`src/rtl/edge_detect_stream.sv`:
```
// rtl/edge_detect_stream.sv - streaming 3x3 Sobel/Prewitt edge detector with line buffers
`timescale 1ns/1ps
module edge_detect_stream #(
  parameter int unsigned DATA_WIDTH = 8,
  parameter int unsigned IMG_W      = 64,
  parameter int unsigned IMG_H      = 64,
  parameter int unsigned EDGE_VAL   = 0,
  parameter int unsigned BG_VAL     = 2**DATA_WIDTH-1
) (
  input  logic                  clk_i,
  input  logic                  rst_ni,
  input  logic                  in_valid_i,
  output logic                  in_ready_o,
  input  logic [DATA_WIDTH-1:0] in_data_i,
  input  logic                  in_sof_i,
  input  logic [1:0]            mode_i,
  input  logic [DATA_WIDTH+3:0] threshold_i,
  output logic                  out_valid_o,
  input  logic                  out_ready_i,
  output logic [DATA_WIDTH-1:0] out_data_o,
  output logic                  out_sof_o,
  output logic                  out_eol_o,
  output logic                  frame_done_o,
  output logic                  sof_err_o
);
  localparam int unsigned SW = DATA_WIDTH + 4;
  localparam int unsigned CW = $clog2(IMG_W);
  localparam int unsigned RW = $clog2(IMG_H);
  localparam logic [CW-1:0] COL_LAST = CW'(IMG_W - 1);
  localparam logic [CW-1:0] COL_TWO  = CW'(2);
  localparam logic [RW-1:0] ROW_LAST = RW'(IMG_H - 1);
  localparam logic [RW-1:0] ROW_TWO  = RW'(2);
  localparam logic [SW-1:0] PIX_MAX  = SW'(2**DATA_WIDTH - 1);
  localparam logic [DATA_WIDTH-1:0] EDGE_PIX = DATA_WIDTH'(EDGE_VAL);
  localparam logic [DATA_WIDTH-1:0] BG_PIX   = DATA_WIDTH'(BG_VAL);

  logic [CW-1:0] col_q, col_d, cur_col;
  logic [RW-1:0] row_q, row_d, cur_row;
  logic [1:0]    mode_q;
  logic [SW-1:0] thr_q;
  logic          sof_err_q, out_valid_q, out_sof_q, out_eol_q, out_last_q, frame_done_q;
  logic [DATA_WIDTH-1:0] out_data_q;
  logic          accept;

  // line buffers hold rows r-2 (top) and r-1 (mid); window keeps columns c-2 (a) and c-1 (b)
  logic [DATA_WIDTH-1:0] lb_top [IMG_W];
  logic [DATA_WIDTH-1:0] lb_mid [IMG_W];
  logic [2:0][DATA_WIDTH-1:0] wa_q, wb_q, new_col;
  logic [DATA_WIDTH-1:0] px [3][3];

  logic signed [SW-1:0] gx, gy;
  logic [SW-1:0] ax, ay, mag_sum, mag;
  logic          prewitt;
  logic [DATA_WIDTH-1:0] result;

  function automatic logic signed [SW-1:0] ext(input logic [DATA_WIDTH-1:0] v);
    return $signed({4'b0000, v});
  endfunction

  function automatic logic signed [SW-1:0] wgt(input logic pw, input logic [DATA_WIDTH-1:0] v);
    return pw ? ext(v) : (ext(v) <<< 1);
  endfunction

  assign in_ready_o = !out_valid_q || out_ready_i;
  assign accept     = in_valid_i && in_ready_o;
  assign cur_col    = in_sof_i ? '0 : col_q;
  assign cur_row    = in_sof_i ? '0 : row_q;

  always_comb begin
    col_d = cur_col + CW'(1);
    row_d = cur_row;
    if (cur_col == COL_LAST) begin
      col_d = '0;
      row_d = (cur_row == ROW_LAST) ? '0 : cur_row + RW'(1);
    end
  end

  always_comb begin
    new_col = {in_data_i, lb_mid[cur_col], lb_top[cur_col]};
    for (int r = 0; r < 3; r++) begin
      px[r][0] = wa_q[r];
      px[r][1] = wb_q[r];
      px[r][2] = new_col[r];
    end
  end

  always_comb begin
    prewitt = (mode_q == 2'b01);
    gx = (ext(px[0][2]) + wgt(prewitt, px[1][2]) + ext(px[2][2]))
       - (ext(px[0][0]) + wgt(prewitt, px[1][0]) + ext(px[2][0]));
    gy = (ext(px[2][0]) + wgt(prewitt, px[2][1]) + ext(px[2][2]))
       - (ext(px[0][0]) + wgt(prewitt, px[0][1]) + ext(px[0][2]));
    ax      = gx[SW-1] ? -gx : gx;
    ay      = gy[SW-1] ? -gy : gy;
    mag_sum = ax + ay;
    mag     = (mode_q == 2'b10) ? ((ax > ay) ? ax : ay) : mag_sum;
    if (mode_q == 2'b11) begin
      result = (mag_sum > PIX_MAX) ? PIX_MAX[DATA_WIDTH-1:0] : mag_sum[DATA_WIDTH-1:0];
    end else begin
      result = (mag > thr_q) ? EDGE_PIX : BG_PIX;
    end
  end

  always_ff @(posedge clk_i) begin
    if (accept) begin
      lb_top[cur_col] <= lb_mid[cur_col];
      lb_mid[cur_col] <= in_data_i;
    end
  end

  always_ff @(posedge clk_i or negedge rst_ni) begin
    if (!rst_ni) begin
      col_q        <= '0;
      row_q        <= '0;
      mode_q       <= 2'b00;
      thr_q        <= '0;
      sof_err_q    <= 1'b0;
      wa_q         <= '0;
      wb_q         <= '0;
      out_valid_q  <= 1'b0;
      out_data_q   <= '0;
      out_sof_q    <= 1'b0;
      out_eol_q    <= 1'b0;
      out_last_q   <= 1'b0;
      frame_done_q <= 1'b0;
    end else begin
      frame_done_q <= out_valid_q && out_ready_i && out_last_q;
      if (out_ready_i) out_valid_q <= 1'b0;
      if (accept) begin
        col_q <= col_d;
        row_q <= row_d;
        wa_q  <= wb_q;
        wb_q  <= new_col;
        if (in_sof_i) begin
          mode_q <= mode_i;
          thr_q  <= threshold_i;
          if (col_q != '0 || row_q != '0) sof_err_q <= 1'b1;
        end
        if (cur_row >= ROW_TWO && cur_col >= COL_TWO) begin
          out_valid_q <= 1'b1;
          out_data_q  <= result;
          out_sof_q   <= (cur_row == ROW_TWO) && (cur_col == COL_TWO);
          out_eol_q   <= (cur_col == COL_LAST);
          out_last_q  <= (cur_row == ROW_LAST) && (cur_col == COL_LAST);
        end
      end
    end
  end

  assign out_valid_o  = out_valid_q;
  assign out_data_o   = out_data_q;
  assign out_sof_o    = out_sof_q;
  assign out_eol_o    = out_eol_q;
  assign frame_done_o = frame_done_q;
  assign sof_err_o    = sof_err_q;
endmodule

```
`config.mk`:
```
export PLATFORM = ihp-sg13g2
export DESIGN_NAME = edge_detect_stream
export DESIGN_NICKNAME = d
export VERILOG_FILES = /design/src/rtl/edge_detect_stream.sv
export SDC_FILE = /design/constraint.sdc
export NUM_CORES = 2
export LEC_CHECK = 0
export BUFFER_PORTS_ARGS = -buffer_cell sg13g2_buf_1
export CORE_UTILIZATION = 40
export CTS_CLUSTER_SIZE = 7
export DETAILED_ROUTE_END_ITERATION = 6
export HOLD_SLACK_MARGIN = 0.08
export SYNTH_ARGS = -nofsm -noshare
export SYNTH_HDL_FRONTEND = slang
export SYNTH_SLANG_ARGS = --single-unit
```
`constraint.sdc`:
```
create_clock -name clk_i -period 11 [get_ports clk_i]
set_clock_uncertainty 0.05 [all_clocks]
set_input_delay 1.65 -clock clk_i [delete_from_list [all_inputs] [get_ports clk_i]]
set_output_delay 1.65 -clock clk_i [all_outputs]
set_load 0.005 [all_outputs]
```
Yosys cells after proc, flatten, opt, wreduce, memory -nomap -nowiden:

Memory sizes are Yosys's and may differ from the RTL's.
Index checks and enable logic that the tools add are counted.

* ROM bits: 0
* input bits: 27
* bits in latches: 0
* memories kept: 2
* word-level logic and storage cells: 81
* RAM bits: 1024
* output and inout port bits: 14
* register bits: 88

Memory list
* lb_mid: depth 64, bits a word 8, rd ports 1, clocked after Yosys merged registers in 0, wr ports 1, RTL line 47 `logic [DATA_WIDTH-1:0] lb_mid [IMG_W];`
* lb_top: depth 64, bits a word 8, rd ports 1, clocked after Yosys merged registers in 0, wr ports 1, RTL line 46 `logic [DATA_WIDTH-1:0] lb_top [IMG_W];`

* bitwise logic cells: 0
* $add $sub $neg: 15
* reduce and logical (&&, ||, !) cells: 14
* div/mod/pow operators: 0
* magnitude comparators: 5
* multipliers: 0
* shifts and indexed selects: 0
* equal/unequal tests: 7
* multiplexer cells: 21

Operators with widths (count)
* $mux W12: 4
* $add A10 B8 Y11: 4
* $add A8 B9 Y10: 4
* $mux W9: 4
* $mux W6: 5
* $gt A12 B12 Y1: 2
* $mux W8: 3
* $neg A12 Y12: 2
* $sub A11 B11 Y12: 2
* $add A12 B12 Y12: 1
* $add A6 B1 Y6 const B: 2
* $eq A6 B2 Y1 const B: 2
* $eq A6 B6 Y1 const B: 2
* $ge A6 B2 Y1 const B: 2
* $gt A12 B8 Y1 const B: 1
* $reduce_bool A6 Y1: 2
* $logic_and A1 B1 Y1: 6
* $mux W1: 5
* $eq A2 B2 Y1 const B: 2
* $reduce_and A2 Y1: 2
* $reduce_and A3 Y1: 1
* $eq A2 B1 Y1 const B: 1
* $logic_or A1 B1 Y1: 2
* $logic_not A1 Y1: 1

Depth between registers and ports, before layout:

An unclocked memory read counts as a cell.

* word-level depth: 14
* mapped depth: 49
* gate-level depth less buffers: 32

Worst setup path after synthesis:

OpenSTA, ideal clock, no wires.

* path kind: in2reg
* start: in in_sof_i
* end: reg out_data_q[7], in the netlist out_data_o[7]
* cell stages on the path: 45
* buffers on the path: 13
* path slack: 4157 ps
* data arrival time: 6657 ps
* library setup time: 136 ps
* data required time: 10814 ps
* cell sequence: buf_8 -> nand3b_1 -> buf_4 -> buf_16 -> nand2b_1 -> nand4_1 -> o21ai_1 -> nand4_1 -> or3_1 -> buf_8 -> a21o_1 -> buf_4 -> xor2_1 -> mux2_2 -> buf_8 -> a221oi_1 -> buf_2 -> nor3_1 -> (+9 left out) -> buf_2 -> xor2_1 -> xnor2_1 -> a221oi_1 -> o21ai_1 -> a221oi_1 -> buf_4 -> mux2_1 -> a221oi_1 -> buf_2 -> nand3_1 -> a21oi_1 -> a21oi_1 -> o21ai_1 -> o21ai_1 -> a221oi_1 -> buf_8 -> a221oi_1

* longest elaborated chain between the ends: 14
* elaborated cells on any way between the ends: 27
* classes of those cells: add/sub: 8; order compare: 5; mux: 10; reduce/logical: 2; memory: 2

Ends and longest elaborated chain
* start: declaration: RTL line 15 `input logic in_sof_i,`
* $mux W6: RTL line 66 `assign cur_col = in_sof_i ? '0 : col_q;`
* $mem_v2 Z64 W8
* $mux W9: RTL line 61 `return pw ? ext(v) : (ext(v) <<< 1);`
* $add A8 B9 Y10: RTL line 89 `gx = (ext(px[0][2]) + wgt(prewitt, px[1][2]) + ext(px[2][2]))`
* $add A10 B8 Y11: RTL line 89
* $sub A11 B11 Y12: RTL line 90 `- (ext(px[0][0]) + wgt(prewitt, px[1][0]) + ext(px[2][0]));`
* $neg A12 Y12: RTL line 93 `ax = gx[SW-1] ? -gx : gx;`
* $mux W12: RTL line 93
* $gt A12 B12 Y1: RTL line 96 `mag = (mode_q == 2'b10) ? ((ax > ay) ? ax : ay) : mag_sum;`
* $mux W12 (2 in a row): RTL line 96
* $gt A12 B12 Y1: RTL line 100 `result = (mag > thr_q) ? EDGE_PIX : BG_PIX;`
* $mux W8: RTL line 100
* $mux W8: RTL line 97 `if (mode_q == 2'b11) begin`
* end signal: assignment: RTL line 141 `out_data_q <= result;`
* end: declaration: RTL line 42 `logic [DATA_WIDTH-1:0] out_data_q;`

Several ways; a longest one is shown, not always the timed one.
A chain may end at the register's enable or synchronous reset.

Worst setup path after layout:

* start: in in_sof_i
* end: reg out_data_q[0], in the netlist out_data_o[0]

The elaborated chain is that of the path after synthesis.

==> impl_metrics.csv <==
group,metric,value,unit
logic_synthesis,synth_top_flop_cell,"dfrbpq_1",
drt,avgViaCountPerCell,6.618,
setup_path,crit_required,11.24,ns
logic_synthesis,ys_top_cells_by_count,"dfrbpq_1 (1,112), mux2_1 (1,082), nor2_1 (529)",
flow_run,maxCapViolCount,0,
place,dpl_cell_area,117500,um2
outcome,status,"complete, but fails checks",
setup_path,crit_fanout,8,
min_path,hold_depth,2,
drt,dr_wl_metal4,16490,um
drt,wl_metal3,124000,um
clock_network,cts_made_buffers,208,
setup_path,critPathArrivalTime,9.72,ns
logic_synthesis,avgSynthCellArea,18.21,um2
timing,rsz0062_at_grt,"no",
timing,fin_crit_sh,86.18,%
timing,drv_fanout,1,
place,port_buffers,40,
setup_path,cp_slowest_cell,"nand4_1",
setup_path,slowest_delay,0.61,ns
place,hpwl,208700,um
timing,slew_violations,0,
final_layout,layout.nets,7422,
setup_path,critPathLaunchType,"input port",
timing,slew_headroom,56.65,%
logic_synthesis,synth_top_area_share,48.03,%
drt,drt_iter0_drc,3576,
floorplan,fp.dieArea,322100,um2
final_layout,drive_above_1_share,3.408,%
grt,grt_max_degree,17,
drt,antenna_left,0,
logic_synthesis,post-synth-top-area-cell,"dfrbpq_1",
timing,worstMarginPinSlew,1.087,ns
logic_synthesis,synth_cells,6228,
final_layout,final_cell_area,127000,um2
setup_path,rrSetupSlack,1.66,ns
min_path,hold_class,"flop to flop",
clock_network,cts_root_buf,"buf_16",
logic_synthesis,synth.distinct_cells,41,
drt,drc,0,
grt,grt_pass1_vias,48830,
logic_synthesis,yosys_warnings,1,
clock_network,clockBufferDepth,4,
setup_path,reg2reg_from,"col_q[0]$_DFFE_PN0P_",
drt,drtPass1Iterations,5,
clock_network,post_cts_resized,0,
timing,min_period,9.480,ns
min_path,hold_start,"sof_err_o$_DFFE_PN0P_",
final_layout,area_growth,11.96,%
timing,hold_viol,0,
floorplan,die_w,567.5,um
logic_synthesis,synth_area,113400,um2
floorplan,initial_core_util,40.30,%
timing,setup_viol,0,
floorplan,n_tap_cell,0,
setup_path,path_class,"input port to flop",
outcome,violations,"max-fanout violations",
timing,fin_tns_setup,0,ns
setup_path,rr_endpoint,"out_data_o[0]$_DFFE_PN0P_",
drt,metal2_length,127400,um
setup_path,rr_worst_depth,39,
clock_network,htree_levels,5,
grt,grt_pass1_wl,387900,um
drt,wl,268600,um
clock_network,cts_tree,"done",
floorplan,rows,140,
logic_synthesis,yosysSeqAreaShare,48.03,%
grt,antenna_found_initial,2,
clock_network,post-cts-setup-buffers,0,
drt,wire_per_inst,36.32,um
logic_synthesis,ys_seq_elements,1112,
drt,vias,48940,
min_path,hold_end,"sof_err_o$_DFFE_PN0P_",
logic_synthesis,synth.most_common_cell,"dfrbpq_1",
floorplan,fp.coreArea,281500,um2
floorplan,die_y,567.5,um
setup_path,endpoint_kind,"flop",
logic_synthesis,yosys-top-cells-area,"dfrbpq_1 (48%), mux2_1 (17%), a21oi_1 (3.8%), nor2_1 (3.4%), buf_1 (3.2%)",
clock_network,clock_latency,0.44,ns
floorplan,io_pins,41,
clock_network,cts.sinks,1112,
clock_network,cts_hold_buf,0,
clock_network,cts.clk_slew.worst_paths,0.02,ns
place,place_congestion,0.5381,
grt,grt_overflow_total,0,
final_layout,antenna_cells,0,
grt,grt_usage,10.50,%
timing,fmax,0.1055,GHz
[placed cells by master, fill, tap and decap left out, types with 61 or more instances in the layout]
cell      netlist  layout
nor3_1         77      77
dfrbpq_1     1112    1112
tiehi           1    1024
a21oi_1       479     479
and2_1         61      61
nand2_1       378     378
buf_1         500     704
mux2_1       1082    1082
inv_1          62      63
nand4_1       124     124
nand2b_1      130     130
a221oi_1       62      62
a22oi_1       156     156
xnor2_1       133     133
o21ai_1       393     393
nor2b_1        67      67
nand3_1       235     235
nor2_1        529     529
a21o_1         86      86
buf_16         29     209
[worst max-delay path, delay by kind of cell]
family | cells | cell delay, ns
XOR/XNOR | 3 | 0.67
AND/OR/NAND/NOR | 11 | 2.44
buffers and inverters | 5 | 1.01
multiplexers | 2 | 0.41
AO/OA/AOI/OAI | 16 | 3.54
[stage by stage]
step                      hold slack (ns)  utilization (%)  setup slack [ns]  cells
after floorplan                    0.2105                -             4.157   7251
after global placement             0.2199            41.75             1.270   7185
after detailed placement           0.2242            41.75             1.289   7185
after CTS                          0.2314            45.12             1.800   7395
after global routing               0.2426            45.12             1.007   7395
final                              0.2255            45.12             1.520   7395
[layer usage]
layer	part of all wire, %	global-route usage (%)
Metal2	47	23.97
Metal3	46	17.73
Metal4	6.1	0.7992
Metal5	0.24	0.01368
[worst max-delay path by stage]
stage              from  slack (ns)                         to
4_1_cts        in_sof_i        1.80  out_data_o[0]$_DFFE_PN0P_
3_5_place_dp   in_sof_i        1.29  out_data_o[0]$_DFFE_PN0P_
5_1_grt        in_sof_i        1.01  out_data_o[0]$_DFFE_PN0P_
2_1_floorplan  in_sof_i        4.16  out_data_o[7]$_DFFE_PN0P_
6_report       in_sof_i        1.52  out_data_o[0]$_DFFE_PN0P_
3_3_place_gp   in_sof_i        1.27  out_data_o[0]$_DFFE_PN0P_
[state kept, by name, summed over array words and instances (netlist names)]
| name | flops |
|---|---|
| frame_done_o | 1 |
| out_sof_o | 1 |
| lb_top | 512 |
| col_q | 6 |
| row_q | 6 |
| out_data_o | 8 |
| out_valid_o | 1 |
| thr_q | 12 |
| sof_err_o | 1 |
| out_eol_o | 1 |
| mode_q | 2 |
| lb_mid | 512 |
| out_last_q | 1 |
| px | 48 |
[final cells by class]
type,count,area (um2)
fillers,16260,154500
flip-flops and latches,1112,54480
multi-input cells,4274,50080
clock buffers,209,9480
tie cells,1024,7432
repair buffers,708,5146
inverters,67,377.4
clock inverters,1,5.443
[cells by family (layout without fill, tap and decap cells)]
group	count (synthesis)	count (layout)	share of synthesized area (%)
flip-flops	1112	1112	48.03
XOR/XNOR	183	183	2.342
multiplexers	1090	1090	17.56
buffers and inverters	841	985	7.816
other	1	1024	0.006399
AO/OA/AOI/OAI	1183	1183	10.31
AND/OR/NAND/NOR	1818	1818	13.93
Power is not shown: default switching activity piles up to over one toggle a cycle in this logic, so the estimate is an artifact.
